### src/rtl/axi_interconnect_pkg.sv
// Shared types for the AXI interconnect address path: decode rules, routed
// request payload and router state encoding.
package axi_interconnect_pkg;

    localparam int unsigned ADDR_WIDTH    = 32;
    localparam int unsigned SEL_WIDTH     = 1;
    localparam int unsigned AXI_LEN_WIDTH = 8;

    // One address window; bounds are inclusive.
    typedef struct packed {
        logic [ADDR_WIDTH-1:0] start_addr;
        logic [ADDR_WIDTH-1:0] end_addr;
        logic [SEL_WIDTH-1:0]  slave;
    } rule_t;

    typedef struct packed {
        logic [ADDR_WIDTH-1:0]    addr;
        logic [AXI_LEN_WIDTH-1:0] len;
        logic [SEL_WIDTH-1:0]     sel;
        logic                     err;
    } route_t;

    typedef enum logic {
        ROUTER_IDLE   = 1'b0,
        ROUTER_LOCKED = 1'b1
    } router_state_e;

endpackage : axi_interconnect_pkg

### src/rtl/addr_rule_decoder.sv
// Combinational priority address decoder: lowest-index matching rule wins,
// no match flags a decode error with slave index 0.
module addr_rule_decoder
    import axi_interconnect_pkg::*;
#(
    parameter int unsigned AddrWidth = 32,
    parameter int unsigned NumRules  = 2,
    parameter int unsigned SelWidth  = 1,
    parameter logic [AddrWidth-1:0] RuleStart [NumRules] = '{32'h0000_0000, 32'h0002_0000},
    parameter logic [AddrWidth-1:0] RuleEnd   [NumRules] = '{32'h0001_FFFF, 32'h0002_FFFF},
    parameter int unsigned          RuleSlave [NumRules] = '{0, 1}
) (
    input  logic [AddrWidth-1:0] addr_i,
    output logic [SelWidth-1:0]  sel_o,
    output logic                 err_o
);

    rule_t rules [NumRules];

    for (genvar r = 0; r < NumRules; r++) begin : g_rules
        assign rules[r] = '{
            start_addr: ADDR_WIDTH'(RuleStart[r]),
            end_addr:   ADDR_WIDTH'(RuleEnd[r]),
            slave:      SEL_WIDTH'(RuleSlave[r])
        };
    end

    logic [ADDR_WIDTH-1:0] addr;
    logic                  hit;

    assign addr = ADDR_WIDTH'(addr_i);

    // First hit in index order claims the request.
    always_comb begin
        sel_o = '0;
        err_o = 1'b1;
        hit   = 1'b0;
        for (int i = 0; i < NumRules; i++) begin
            if (!hit && addr >= rules[i].start_addr && addr <= rules[i].end_addr) begin
                hit   = 1'b1;
                err_o = 1'b0;
                sel_o = SelWidth'(rules[i].slave);
            end
        end
    end

endmodule : addr_rule_decoder

### src/rtl/axi_addr_router.sv
// Registered address-channel router: decodes the target slave, holds one
// request in an output register and only switches target once idle.
module axi_addr_router
    import axi_interconnect_pkg::*;
#(
    parameter int unsigned NumSlaves = 2,
    parameter int unsigned AddrWidth = 32,
    parameter int unsigned NumRules  = 2,
    parameter logic [AddrWidth-1:0] RuleStart [NumRules] = '{32'h0000_0000, 32'h0002_0000},
    parameter logic [AddrWidth-1:0] RuleEnd   [NumRules] = '{32'h0001_FFFF, 32'h0002_FFFF},
    parameter int unsigned          RuleSlave [NumRules] = '{0, 1},
    parameter int unsigned MaxOutstanding = 4,
    localparam int unsigned SelWidth = (NumSlaves > 1) ? $clog2(NumSlaves) : 1,
    localparam int unsigned CntWidth = $clog2(MaxOutstanding + 1)
) (
    input  logic                 clk_i,
    input  logic                 rst_ni,
    input  logic                 s_valid_i,
    output logic                 s_ready_o,
    input  logic [AddrWidth-1:0] s_addr_i,
    input  logic [7:0]           s_len_i,
    output logic                 m_valid_o,
    input  logic                 m_ready_i,
    output logic [AddrWidth-1:0] m_addr_o,
    output logic [7:0]           m_len_o,
    output logic [SelWidth-1:0]  m_sel_o,
    output logic                 m_err_o,
    input  logic                 cmpl_i,
    output logic [CntWidth-1:0]  outstanding_o,
    output logic                 underflow_o
);

    logic [SelWidth-1:0] dec_sel;
    logic                dec_err;

    addr_rule_decoder #(
        .AddrWidth (AddrWidth),
        .NumRules  (NumRules),
        .SelWidth  (SelWidth),
        .RuleStart (RuleStart),
        .RuleEnd   (RuleEnd),
        .RuleSlave (RuleSlave)
    ) u_decoder (
        .addr_i (s_addr_i),
        .sel_o  (dec_sel),
        .err_o  (dec_err)
    );

    router_state_e       state_q, state_d;
    logic [CntWidth-1:0] cnt_q, cnt_d;
    logic [SelWidth-1:0] lock_sel_q, lock_sel_d;
    logic                lock_err_q, lock_err_d;
    route_t              route_q, route_d;
    logic                valid_q, valid_d;
    logic                underflow_q, underflow_d;

    logic allowed;
    logic accept;
    logic retire;

    // A locked router only admits more traffic to the same target, and only
    // while there is room in the outstanding budget.
    always_comb begin
        allowed = 1'b1;
        if (state_q == ROUTER_LOCKED) begin
            allowed = (dec_err == lock_err_q) && (dec_sel == lock_sel_q)
                   && (cnt_q < CntWidth'(MaxOutstanding));
        end
    end

    assign s_ready_o = allowed && (!valid_q || m_ready_i);
    assign accept    = s_valid_i && s_ready_o;
    assign retire    = cmpl_i && (cnt_q != '0);

    always_comb begin
        state_d     = state_q;
        cnt_d       = cnt_q;
        lock_sel_d  = lock_sel_q;
        lock_err_d  = lock_err_q;
        route_d     = route_q;
        valid_d     = valid_q;
        underflow_d = underflow_q;

        if (accept) begin
            route_d.addr = ADDR_WIDTH'(s_addr_i);
            route_d.len  = AXI_LEN_WIDTH'(s_len_i);
            route_d.sel  = SEL_WIDTH'(dec_sel);
            route_d.err  = dec_err;
            valid_d      = 1'b1;
            lock_sel_d   = dec_sel;
            lock_err_d   = dec_err;
        end else if (m_ready_i) begin
            valid_d = 1'b0;
        end

        // A completion with nothing outstanding is a protocol error upstream.
        if (cmpl_i && (cnt_q == '0)) begin
            underflow_d = 1'b1;
        end

        unique case ({accept, retire})
            2'b10:   cnt_d = cnt_q + CntWidth'(1);
            2'b01:   cnt_d = cnt_q - CntWidth'(1);
            default: cnt_d = cnt_q;
        endcase

        state_d = (cnt_d == '0) ? ROUTER_IDLE : ROUTER_LOCKED;
    end

    always_ff @(posedge clk_i or negedge rst_ni) begin
        if (!rst_ni) begin
            state_q     <= ROUTER_IDLE;
            cnt_q       <= '0;
            lock_sel_q  <= '0;
            lock_err_q  <= 1'b0;
            route_q     <= '0;
            valid_q     <= 1'b0;
            underflow_q <= 1'b0;
        end else begin
            state_q     <= state_d;
            cnt_q       <= cnt_d;
            lock_sel_q  <= lock_sel_d;
            lock_err_q  <= lock_err_d;
            route_q     <= route_d;
            valid_q     <= valid_d;
            underflow_q <= underflow_d;
        end
    end

    assign m_valid_o     = valid_q;
    assign m_addr_o      = AddrWidth'(route_q.addr);
    assign m_len_o       = 8'(route_q.len);
    assign m_sel_o       = SelWidth'(route_q.sel);
    assign m_err_o       = route_q.err;
    assign outstanding_o = cnt_q;
    assign underflow_o   = underflow_q;

endmodule : axi_addr_router

### config.mk
export PLATFORM = asap7
export DESIGN_NAME = axi_addr_router
export DESIGN_NICKNAME = d
export VERILOG_FILES = /design/src/rtl/axi_interconnect_pkg.sv /design/src/rtl/addr_rule_decoder.sv /design/src/rtl/axi_addr_router.sv
export SDC_FILE = /design/constraint.sdc
export NUM_CORES = 1
export LEC_CHECK = 0
export BUFFER_PORTS_ARGS = -buffer_cell BUFx2_ASAP7_75t_R
export CAP_MARGIN = 40
export CORE_UTILIZATION = 25
export CORNER = TC
export DETAILED_ROUTE_END_ITERATION = 12
export PLACE_DENSITY_LB_ADDON = 0.12
export SETUP_SLACK_MARGIN = 5.0
export SYNTH_ARGS = -nofsm -noshare
export SYNTH_HDL_FRONTEND = slang
export SYNTH_HIERARCHICAL = 1
export SYNTH_MINIMUM_KEEP_SIZE = 0
export SYNTH_SLANG_ARGS = --single-unit
### constraint.sdc
# times in ps, capacitances in fF
create_clock -name clk_i -period 380 [get_ports clk_i]
set_input_delay 57 -clock clk_i [delete_from_list [all_inputs] [get_ports clk_i]]
set_output_delay 57 -clock clk_i [all_outputs]
set_load 2 [all_outputs]
==> results of run 1 <==
-- power breakdown --
| group | total (W) | leakage (nW) | internal, W | switching (W) |
|---|---|---|---|---|
| Clock | 0.0000856 | 1.01 | 0.0000366 | 0.0000490 |
| Sequential | 0.000275 | 8.26 | 0.000248 | 0.0000264 |
| Combinational | 0.000370 | 19.9 | 0.000176 | 0.000193 |
-- final timing paths --
| kind | startpoint | to | slack [ps] | cells past startpoint |
|---|---|---|---|---|
| hold reg to reg | underflow_o | underflow_o | 67 | 2 |
| hold / removal | s_addr_i[4] | m_addr_o[4] | 17 | 2 |
| min in group asynchronous | rst_ni | m_addr_o[10] | 34 | 1 |
| setup / recovery | s_addr_i[29] | s_ready_o | 11 | 8 |
| max in group asynchronous | rst_ni | m_sel_o | 300 | 1 |
| setup reg to reg | m_err_o | outstanding_o[2] | 109 | 7 |
-- cells in the final DEF, fill, tap and decap left out --
master / Yosys / final
NAND2x1: 3 / 3
BUFx4: 0 / 5
OR3x1: 1 / 1
INVx4: 0 / 1
OA21x2: 4 / 4
NOR2x1: 2 / 2
AO31x2: 1 / 1
AO211x2: 1 / 1
OA211x2: 2 / 2
OR5x2: 1 / 1
OR2x2: 1 / 1
OR5x1: 3 / 3
INVx1: 49 / 49
XNOR2x2: 2 / 2
DFFASRHQNx1: 48 / 48
NAND2x2: 1 / 1
BUFx4f: 0 / 1
BUFx2: 13 / 89
TIEHIx1: 1 / 48
AND3x1: 39 / 39
AO21x1: 45 / 45
BUFx6f: 0 / 5
XOR2x1: 2 / 2
BUFx8: 0 / 1
AND2x2: 7 / 7
OR4x1: 2 / 2
AND4x1: 2 / 2
BUFx3: 0 / 8
-- sequential cells by signal (all words and copies together), names as in the netlist --
| name | count |
|---|---|
| m_err_o | 1 |
| state_q | 1 |
| underflow_o | 1 |
| m_addr_o | 32 |
| m_sel_o | 1 |
| outstanding_o | 3 |
| m_len_o | 8 |
| m_valid_o | 1 |
-- layout make-up --
class                           instances  area share
Clock buffer                            7     0.01682
Clock inverter                          1    0.001940
Inverter                               49     0.04754
Multi-Input combinational cell        119      0.2526
Sequential cell                        48      0.4036
Tap cell                               84     0.05433
Tie cell                               48     0.04657
Timing Repair Buffer                  102      0.1766
-- logic make-up (layout without fill, tap and decap cells) --
family / Yosys count / after routing / synth area share
AO/OA/AOI/OAI: 53 / 53 / 0.1542
AND/OR/NAND/NOR: 62 / 62 / 0.1734
buffers and inverters: 62 / 159 / 0.09447
XOR/XNOR: 4 / 4 / 0.02050
other: 1 / 48 / 0.001337
flip-flops: 48 / 48 / 0.5561
-- metrics by stage --
step           total power [W]  hold slack (ps)  worst slack (ps)  cells    util
6_report             0.0007301            17.48             10.88    458  0.3489
5_1_grt              0.0007649            14.39             5.317    458  0.3489
4_1_cts              0.0007352            15.88             5.725    456  0.3460
3_5_place_dp         0.0006469            68.74            -15.01    447  0.3388
3_3_place_gp         0.0006476            68.45            -14.12    447  0.3388
2_1_floorplan        0.0005245            35.84             6.242    277       -
-- cell usage after synthesis --
cell	number
OR5x1	3
TIEHIx1	1
XOR2x1	2
AND3x1	39
DFFASRHQNx1	48
XNOR2x2	2
AO211x2	1
NAND2x2	1
OR2x2	1
NOR2x1	2
BUFx2	13
AO31x2	1
OR3x1	1
OR5x2	1
NAND2x1	3
OA211x2	2
AND4x1	2
INVx1	49
AO21x1	45
OA21x2	4
AND2x2	7
OR4x1	2
-- layer usage --
metal,wire (um),track usage
M7,0,0
M6,0,0
M5,61,0.02877
M4,62,0.02130
M3,379,0.1104
M2,325,0.1241
-- worst reg2reg max path: stages (launching register included) --
cell and delay [ps]:
DFFASRHQNx1 70, XOR2x1 28, AO31x2 24, BUFx3 17, BUFx3 22, NAND2x2 16
OR5x1 52, OA211x2 37
-- timing repair --
| item | 4_1_cts | 5_1_grt |
|---|---|---|
| setup buffers | 1 | 2 |
| endpoints found under the setup margin | 1 | 1 |
| resized for setup | 0 | 8 |
| pin swaps | 1 | 4 |
==> impl_metrics.csv, run 1 <==
group,metric,value,unit
outcome,status,"completed",
global_routing,grt_first_pass_wirelength,1304,um
die,core,129.2,um2
drt,avgRoutedWirePerCell,1.808,um
worst_setup_path,cp-end-kind,"output pin",
placement,dp_hpwl,589,um
sta,hold_viol,0,
global_routing,grt_overflow,0,
power,p_leak,29.17,nW
placement,place_area,43.77,um2
die,die_w,13.44,um
power,power_density,16190,nW/um2
cts,cts_hold_buf,0,
drt,routed_wl,828,um
sta,finClkSkew,3.126,ps
worst_setup_path,crit_arrival,312,ps
cts,cts_tree,"done",
drt,drcViolationCount,0,
yosys,avgSynthCellArea,0.1423,um2
cells_and_area,antennaDiodeCount,0,
sta,timing.final.crit_share,0.9714,
worst_setup_path,cp-start-kind,"primary input",
cts,numCtsBuffers,5,
min_path,min_path_type,"in2reg",
cts,insertion_delay,58,ps
global_routing,grt_start_max_net_pins,49,
cells_and_area,drive_above_1_share,0.3476,
die,io_pins,93,
drt,first_iter_violations,58,
sta,slew-limit-headroom,0.3080,
cells_and_area,final.fill_count,688,
drt,drtAntennaViolNets,0,
yosys,syn_area,32.72,um2
die,die_y,13.44,um
cts,clockRootBuffer,"BUFx4",
worst_setup_path,timing.critical_path.buf_inv,2,
drt,dr.pass1.iters,4,
cells_and_area,multiInputGateArea,11.39,um2
die,rows,42,
yosys,yosysWarnings,33,
sta,grt_setup_unrepaired,"false",
yosys,syn_inst,230,
placement,portBuffers,92,
sta,worstMarginPinSlew,221.4,ps
sta,finalSetupViolCount,0,
placement,gp_congestion,0.5288,
yosys,synthDistinctLibCells,22,
worst_setup_path,crit_required,323,ps
die,start_util,0.2532,
cells_and_area,num-nets-final,418,
run,max-cap-violations,0,
cells_and_area,design_area,45.08,um2
yosys,yosysTopAreaCell,"DFFASRHQNx1",
worst_setup_path,slowest_stage,"OR5x2",
worst_setup_path,cpPeakStageDelay,62,ps
global_routing,grt_usage,0.05777,
cts,clockBufferDepth,2,
die,dieArea,180.6,um2
sta,timing.final.crit_period,369.1,ps
worst_setup_path,crit_fanout,2,
yosys,synth_top_area_share,0.5561,
worst_setup_path,crit_type,"in2out",
yosys,ys_top_cells_by_area,"DFFASRHQNx1 (56%), AO21x1 (12%), AND3x1 (10%)",
global_routing,grt_pass1_vias,2595,
worst_setup_path,path_delay_family,"simple AND/OR/NAND/NOR gates",
yosys,ys_ff_latch,48,
power,max-vdd-ir-drop,2485,uV
worst_setup_path,crit_chain,"BUFx4f -> OR4x1 -> OR5x1 -> OR5x2 -> XOR2x1 -> AO31x2 -> AND2x2 -> BUFx6f",
cts,htreeDepth,2,
sta,slew_violations,0,
drt,dr_total_vias,2563,
cts,cts.clk_slew.worst_paths,27,ps
drt,viasPerCell,5.596,
cells_and_area,area_growth,37.79,%
sta,timing.setup.tns,0,ps
sta,clock.fmax,2709,MHz
cells_and_area,regArea,18.20,um2
cts,clock-sinks,48,
yosys,ys_seq_area_frac,0.5561,
No activity file was read; power rests on OpenSTA's default activity.
==> run 2: changes to the inputs <==
- CELL_PAD_IN_SITES_DETAIL_PLACEMENT: unset -> 0
- CELL_PAD_IN_SITES_GLOBAL_PLACEMENT: unset -> 1
- MAX_ROUTING_LAYER: unset -> M5
==> impl_metrics.csv, run 2 (same netlist as run 1, synthesis figures left out) <==
group,metric,value,unit
worst_setup_path,worstReg2RegEnd,"m_addr_o[13]",
drt,avgRoutedWirePerCell,1.772,um
sta,grt_setup_unrepaired,"false",
placement,gp_congestion,0.5398,
cts,numCtsBuffers,5,
worst_setup_path,crit_top_cell,"BUFx2",
min_path,hold_end,"m_addr_o[2]",
cells_and_area,num-nets-final,417,
cells_and_area,layout_commonest_cell,"BUFx2",
placement,dp_slack,-17.87,ps
sta,timing.final.crit_period,366.7,ps
cells_and_area,finalCoreUtilization,0.3465,
cells_and_area,design_area,44.78,um2
power,max-vdd-ir-drop,3417,uV
placement,dp.cells,448,
worst_setup_path,reg2reg_depth,5,
cells_and_area,largest_register_ffs,32,
die,io_pins,93,
sta,slew_violations,0,
cts,clockBufferDepth,2,
global_routing,grt_first_pass_wirelength,1271,um
drt,viasPerCell,5.516,
min_path,min_path_type,"in2reg",
drt,routed_wl,810,um
die,core,129.2,um2
min_path,min_from,"s_addr_i[2]",
die,die_y,13.44,um
cts,cts_hold_buf,0,
global_routing,grt_pass1_vias,2553,
die,start_util,0.2532,
cts,clockRootBuffer,"BUFx4",
placement,portBuffers,92,
worst_setup_path,crit_type,"in2out",
worst_setup_path,crit_required,323,ps
cts,insertion_delay,58,ps
sta,timing.final.crit_share,0.9651,
sta,worst_slack,13.28,ps
cells_and_area,antennaDiodeCount,0,
drt,dr_total_vias,2521,
power,p_leak,28.72,nW
drt,first_iter_violations,25,
cts,clock-sinks,48,
worst_setup_path,crit_chain,"BUFx2 -> OR4x1 -> OR5x1 -> OR5x2 -> XOR2x1 -> AO31x2 -> AND2x2 -> BUFx2",
outcome,status,"completed",
global_routing,grt_overflow,0,
cells_and_area,area_growth,36.85,%
drt,dr.pass1.iters,3,
worst_setup_path,r2r_setup_slack,114,ps
sta,slew-limit-headroom,0.3460,
worst_setup_path,cp-end-kind,"output pin",
cts,post_cts_resized,0,
worst_setup_path,r2r_start,"m_valid_o",
worst_setup_path,cpPeakStageDelay,54,ps
worst_setup_path,crit_fanout,3,
run,max-cap-violations,0,
cts,htreeDepth,2,
placement,dp_hpwl,576.6,um
die,dieArea,180.6,um2
worst_setup_path,crit_arrival,310,ps
cells_and_area,mostFrequentLayoutCells,"BUFx2 (94), INVx1 (49), DFFASRHQNx1 (48), TIEHIx1 (48), AO21x1 (45)",
global_routing,grt_start_max_net_pins,49,
sta,clock.fmax,2727,MHz
power,power_density,16140,nW/um2
cts,cts_tree,"done",
cts,cts.clk_slew.worst_paths,25,ps
drt,drcViolationCount,0,
cells_and_area,final.fill_count,712,
sta,finClkSkew,3.550,ps
placement,place_area,43.86,um2
global_routing,grt_usage,0.07365,
die,rows,42,
worst_setup_path,slowest_stage,"OR5x2",
worst_setup_path,cp-start-kind,"primary input",
min_path,hold_path_depth,2,
cells_and_area,drive_above_1_share,0.3458,
die,die_w,13.44,um
sta,finalSetupViolCount,0,
sta,hold-worst-slack,18.87,ps
cells_and_area,fin_cells,457,
sta,worstMarginPinSlew,209.3,ps
drt,drtAntennaViolNets,0,
sta,hold_viol,0,
==> run 2: cell count changes in the layout (fill, tap and decap cells not counted) <==
cell / previous run / this run
BUFx2: 89 / 94
BUFx3: 8 / 6
BUFx6f: 5 / 3
BUFx4f: 1 / 0
INVx4: 1 / 0
==> run 2: metal layers <==
layer	track usage	share of wire	wire, um	vias up
M7	-	0	0	-
M6	-	0	0	0
M5	0.02111	0.053	43	0
M4	0.02330	0.065	53	60
M3	0.1096	0.46	373	134
M2	0.1234	0.42	339	1351
M1	-	-	-	976
==> run 2: per-stage QoR <==
step,power [W],TNS (ps)
global placement,0.0006469,-444.3
floorplan,0.0005245,0
global route,0.0007557,0
finish,0.0007225,0
CTS,0.0007332,0
detailed placement,0.0006462,-599.7
==> run 2: layout make-up <==
| cell class | instances | area (um2) | area share |
|---|---|---|---|
| Clock buffer | 8 | 0.8311 | 0.01856 |
| Inverter | 49 | 2.143 | 0.04787 |
| Multi-Input combinational cell | 119 | 11.39 | 0.2543 |
| Sequential cell | 48 | 18.20 | 0.4064 |
| Tap cell | 84 | 2.449 | 0.05471 |
| Tie cell | 48 | 2.100 | 0.04689 |
| Timing Repair Buffer | 101 | 7.669 | 0.1713 |
==> run 2: power breakdown <==
part	total, W	switching [W]	leakage [nW]	internal (W)
registers	0.000276	0.0000273	8.26	0.000249
clock network	0.0000837	0.0000458	0.972	0.0000379
logic	0.000363	0.000191	19.5	0.000172
==> run 2: repair_timing <==
item                                    CTS  global route
hold endpoints to repair                  0             0
setup buffers                             1             0
endpoints found under the setup margin    1             0
==> run 2: worst max path at each step <==
stage,startpoint,end,slack [ps],depth (start not counted)
finish,s_addr_i[29],s_ready_o,13,8
global route,s_addr_i[29],s_ready_o,6,8
CTS,s_addr_i[29],s_ready_o,11,8
detailed placement,s_addr_i[29],outstanding_o[2],-18,9
global placement,s_addr_i[29],s_ready_o,-14,8
floorplan,s_addr_i[24],s_ready_o,6,7
==> run 2: critical path, delay by kind of cell <==
family | cells | cell delay, ps
XOR/XNOR | 1 | 29
AO/OA/AOI/OAI | 1 | 26
AND/OR/NAND/NOR | 4 | 158
buffers and inverters | 2 | 38
==> run 3: changes to the inputs <==
- BUFFER_PORTS_ARGS: -buffer_cell BUFx2_ASAP7_75t_R -> -buffer_cell BUFx4_ASAP7_75t_R
- REMOVE_ABC_BUFFERS: unset -> 1
- SKIP_CTS_REPAIR_TIMING: unset -> 1
==> impl_metrics.csv, run 3 (same netlist as run 1, synthesis figures left out) <==
group,metric,value,unit
cts,clockBufferDepth,2,
cts,clock-sinks,48,
worst_setup_path,reg2reg_depth,5,
power,p_leak,34.75,nW
power,power_density,16390,nW/um2
power,combPwrFrac,0.535,
sta,hold_viol,0,
power,pwr-share-seq,0.349,
run,max-cap-violations,0,
die,rows,42,
die,io_pins,93,
power,netSwitchingFraction,0.3404,
cts,numCtsBuffers,5,
worst_setup_path,crit_fanout,6,
worst_setup_path,cp-end-kind,"output pin",
sta,finClkSkew,3.961,ps
power,power_frac_clock,0.116,
sta,slew_violations,0,
cells_and_area,finalCoreUtilization,0.3718,
die,die_w,13.44,um
cells_and_area,layout_commonest_cell,"BUFx4",
outcome,status,"completed",
cells_and_area,area_growth,46.83,%
die,die_y,13.44,um
worst_setup_path,crit_chain,"BUFx12f -> OR4x1 -> OR5x1 -> OR5x2 -> XOR2x1 -> AO31x2 -> AND2x4 -> BUFx6f",
drt,avgRoutedWirePerCell,1.776,um
cts,cts.clk_slew.worst_paths,26,ps
cts,htreeDepth,2,
power,p_int,0.0005193,W
global_routing,grt_start_max_net_pins,49,
cells_and_area,antennaDiodeCount,0,
sta,worst_slack,12.11,ps
worst_setup_path,crit_type,"in2out",
drt,first_iter_violations,48,
cts,insertion_delay,58,ps
placement,dp_slack,-30.37,ps
placement,gp_congestion,0.5374,
worst_setup_path,slowest_stage,"OR5x2",
cells_and_area,drive_above_1_share,0.3441,
die,core,129.2,um2
placement,portBuffers,92,
cells_and_area,num-nets-final,416,
placement,place_area,46.60,um2
cells_and_area,largest_register_ffs,32,
power,switchingPower,0.0002680,W
drt,dr_total_vias,2622,
drt,drtAntennaViolNets,0,
worst_setup_path,crit_required,323,ps
worst_setup_path,crit_arrival,311,ps
cells_and_area,final.fill_count,690,
sta,worstMarginPinSlew,118.4,ps
drt,routed_wl,810,um
drt,dr.pass1.iters,3,
power,power,0.0007873,W
sta,clock.fmax,2718,MHz
worst_setup_path,r2r_setup_slack,103,ps
global_routing,grt_pass1_vias,2450,
min_path,min_path_type,"in2async",
die,start_util,0.2532,
global_routing,grt_usage,0.07202,
worst_setup_path,r2r_start,"m_valid_o",
global_routing,grt_overflow,0,
power,max-vdd-ir-drop,3905,uV
sta,timing.final.crit_period,367.9,ps
worst_setup_path,cp-start-kind,"primary input",
worst_setup_path,cpPeakStageDelay,55,ps
sta,timing.setup.tns,0,ps
cells_and_area,design_area,48.04,um2
global_routing,grt_first_pass_wirelength,1242,um
sta,grt_setup_unrepaired,"true",
die,dieArea,180.6,um2
drt,viasPerCell,5.750,
worst_setup_path,worstReg2RegEnd,"m_addr_o[2]",
cts,cts_tree,"done",
cells_and_area,mostFrequentLayoutCells,"BUFx4 (92), INVx1 (49), DFFASRHQNx1 (48), TIEHIx1 (48), AO21x1 (45)",
sta,slew-limit-headroom,0.6299,
sta,finalSetupViolCount,0,
sta,timing.final.crit_share,0.9681,
cts,clockRootBuffer,"BUFx4",
drt,drcViolationCount,0,
placement,dp_hpwl,571.1,um
## run 3: cell count changes in the layout (fill, tap and decap cells not counted)
| cell | change |
|---|---|
| BUFx12f | +1 |
| AND2x4 | +1 |
| BUFx4 | +87 |
| BUFx8 | +1 |
| INVx3 | +1 |
| BUFx24 | +1 |
| BUFx2 | -94 |
| AND2x2 | -1 |
| BUFx4f | +2 |
## run 3: area by class of cell
cell class	count	area, um2	share of cell area
Multi-Input combinational cell	119	11.45	0.2382
Clock inverter	1	0.07290	0.001517
Tap cell	84	2.449	0.05099
Tie cell	48	2.100	0.04370
Clock buffer	7	0.8602	0.01791
Timing Repair Buffer	100	10.77	0.2243
Sequential cell	48	18.20	0.3788
Inverter	49	2.143	0.04461
## run 3: metal layers
layer  routed length (um)  vias to the layer above  global-route usage
M1                      -                      974                   -
M5                     39                        0             0.02065
M6                      0                        0                   -
M2                    349                     1437              0.1298
M4                     80                       45             0.02618
M7                      0                        -                   -
M3                    341                      166             0.09694
## run 3: metrics by stage
| stage | std cells | hold slack, ps |
|---|---|---|
| 6_report | 456 | 17.83 |
| 5_1_grt | 456 | 18.69 |
| 4_1_cts | 454 | 19.07 |
| 3_5_place_dp | 446 | 68.06 |
| 3_3_place_gp | 446 | 67.92 |
| 2_1_floorplan | 264 | 35.84 |
## run 3: worst max-delay path by stage
stage / start / endpoint / slack [ps]
5_1_grt: s_addr_i[21] / s_ready_o / 4
6_report: s_addr_i[21] / s_ready_o / 12
4_1_cts: s_addr_i[24] / s_ready_o / -30
3_5_place_dp: s_addr_i[24] / m_addr_o[22] / -30
3_3_place_gp: s_addr_i[24] / s_ready_o / -27
2_1_floorplan: s_addr_i[24] / outstanding_o[2] / -104
## run 3: worst max-delay path: cells and delay by family
family,cells,cell delay (ps)
and+or+nand+nor,4,164
AOI/OAI and AO/OA,1,31
buffers and inverters,2,29
xor gates and xnor gates,1,28
## run 3: power groups by stage
| stage | Sequential [W] | Clock [W] | Combinational, W |
|---|---|---|---|
| global route | 0.000278 | 0.0000987 | 0.000443 |
| floorplan | 0.000277 | 0 | 0.000233 |
| CTS | 0.000275 | 0.0000945 | 0.000420 |
| finish | 0.000275 | 0.0000915 | 0.000421 |
| global placement | 0.000280 | 0 | 0.000420 |
| detailed placement | 0.000280 | 0 | 0.000418 |
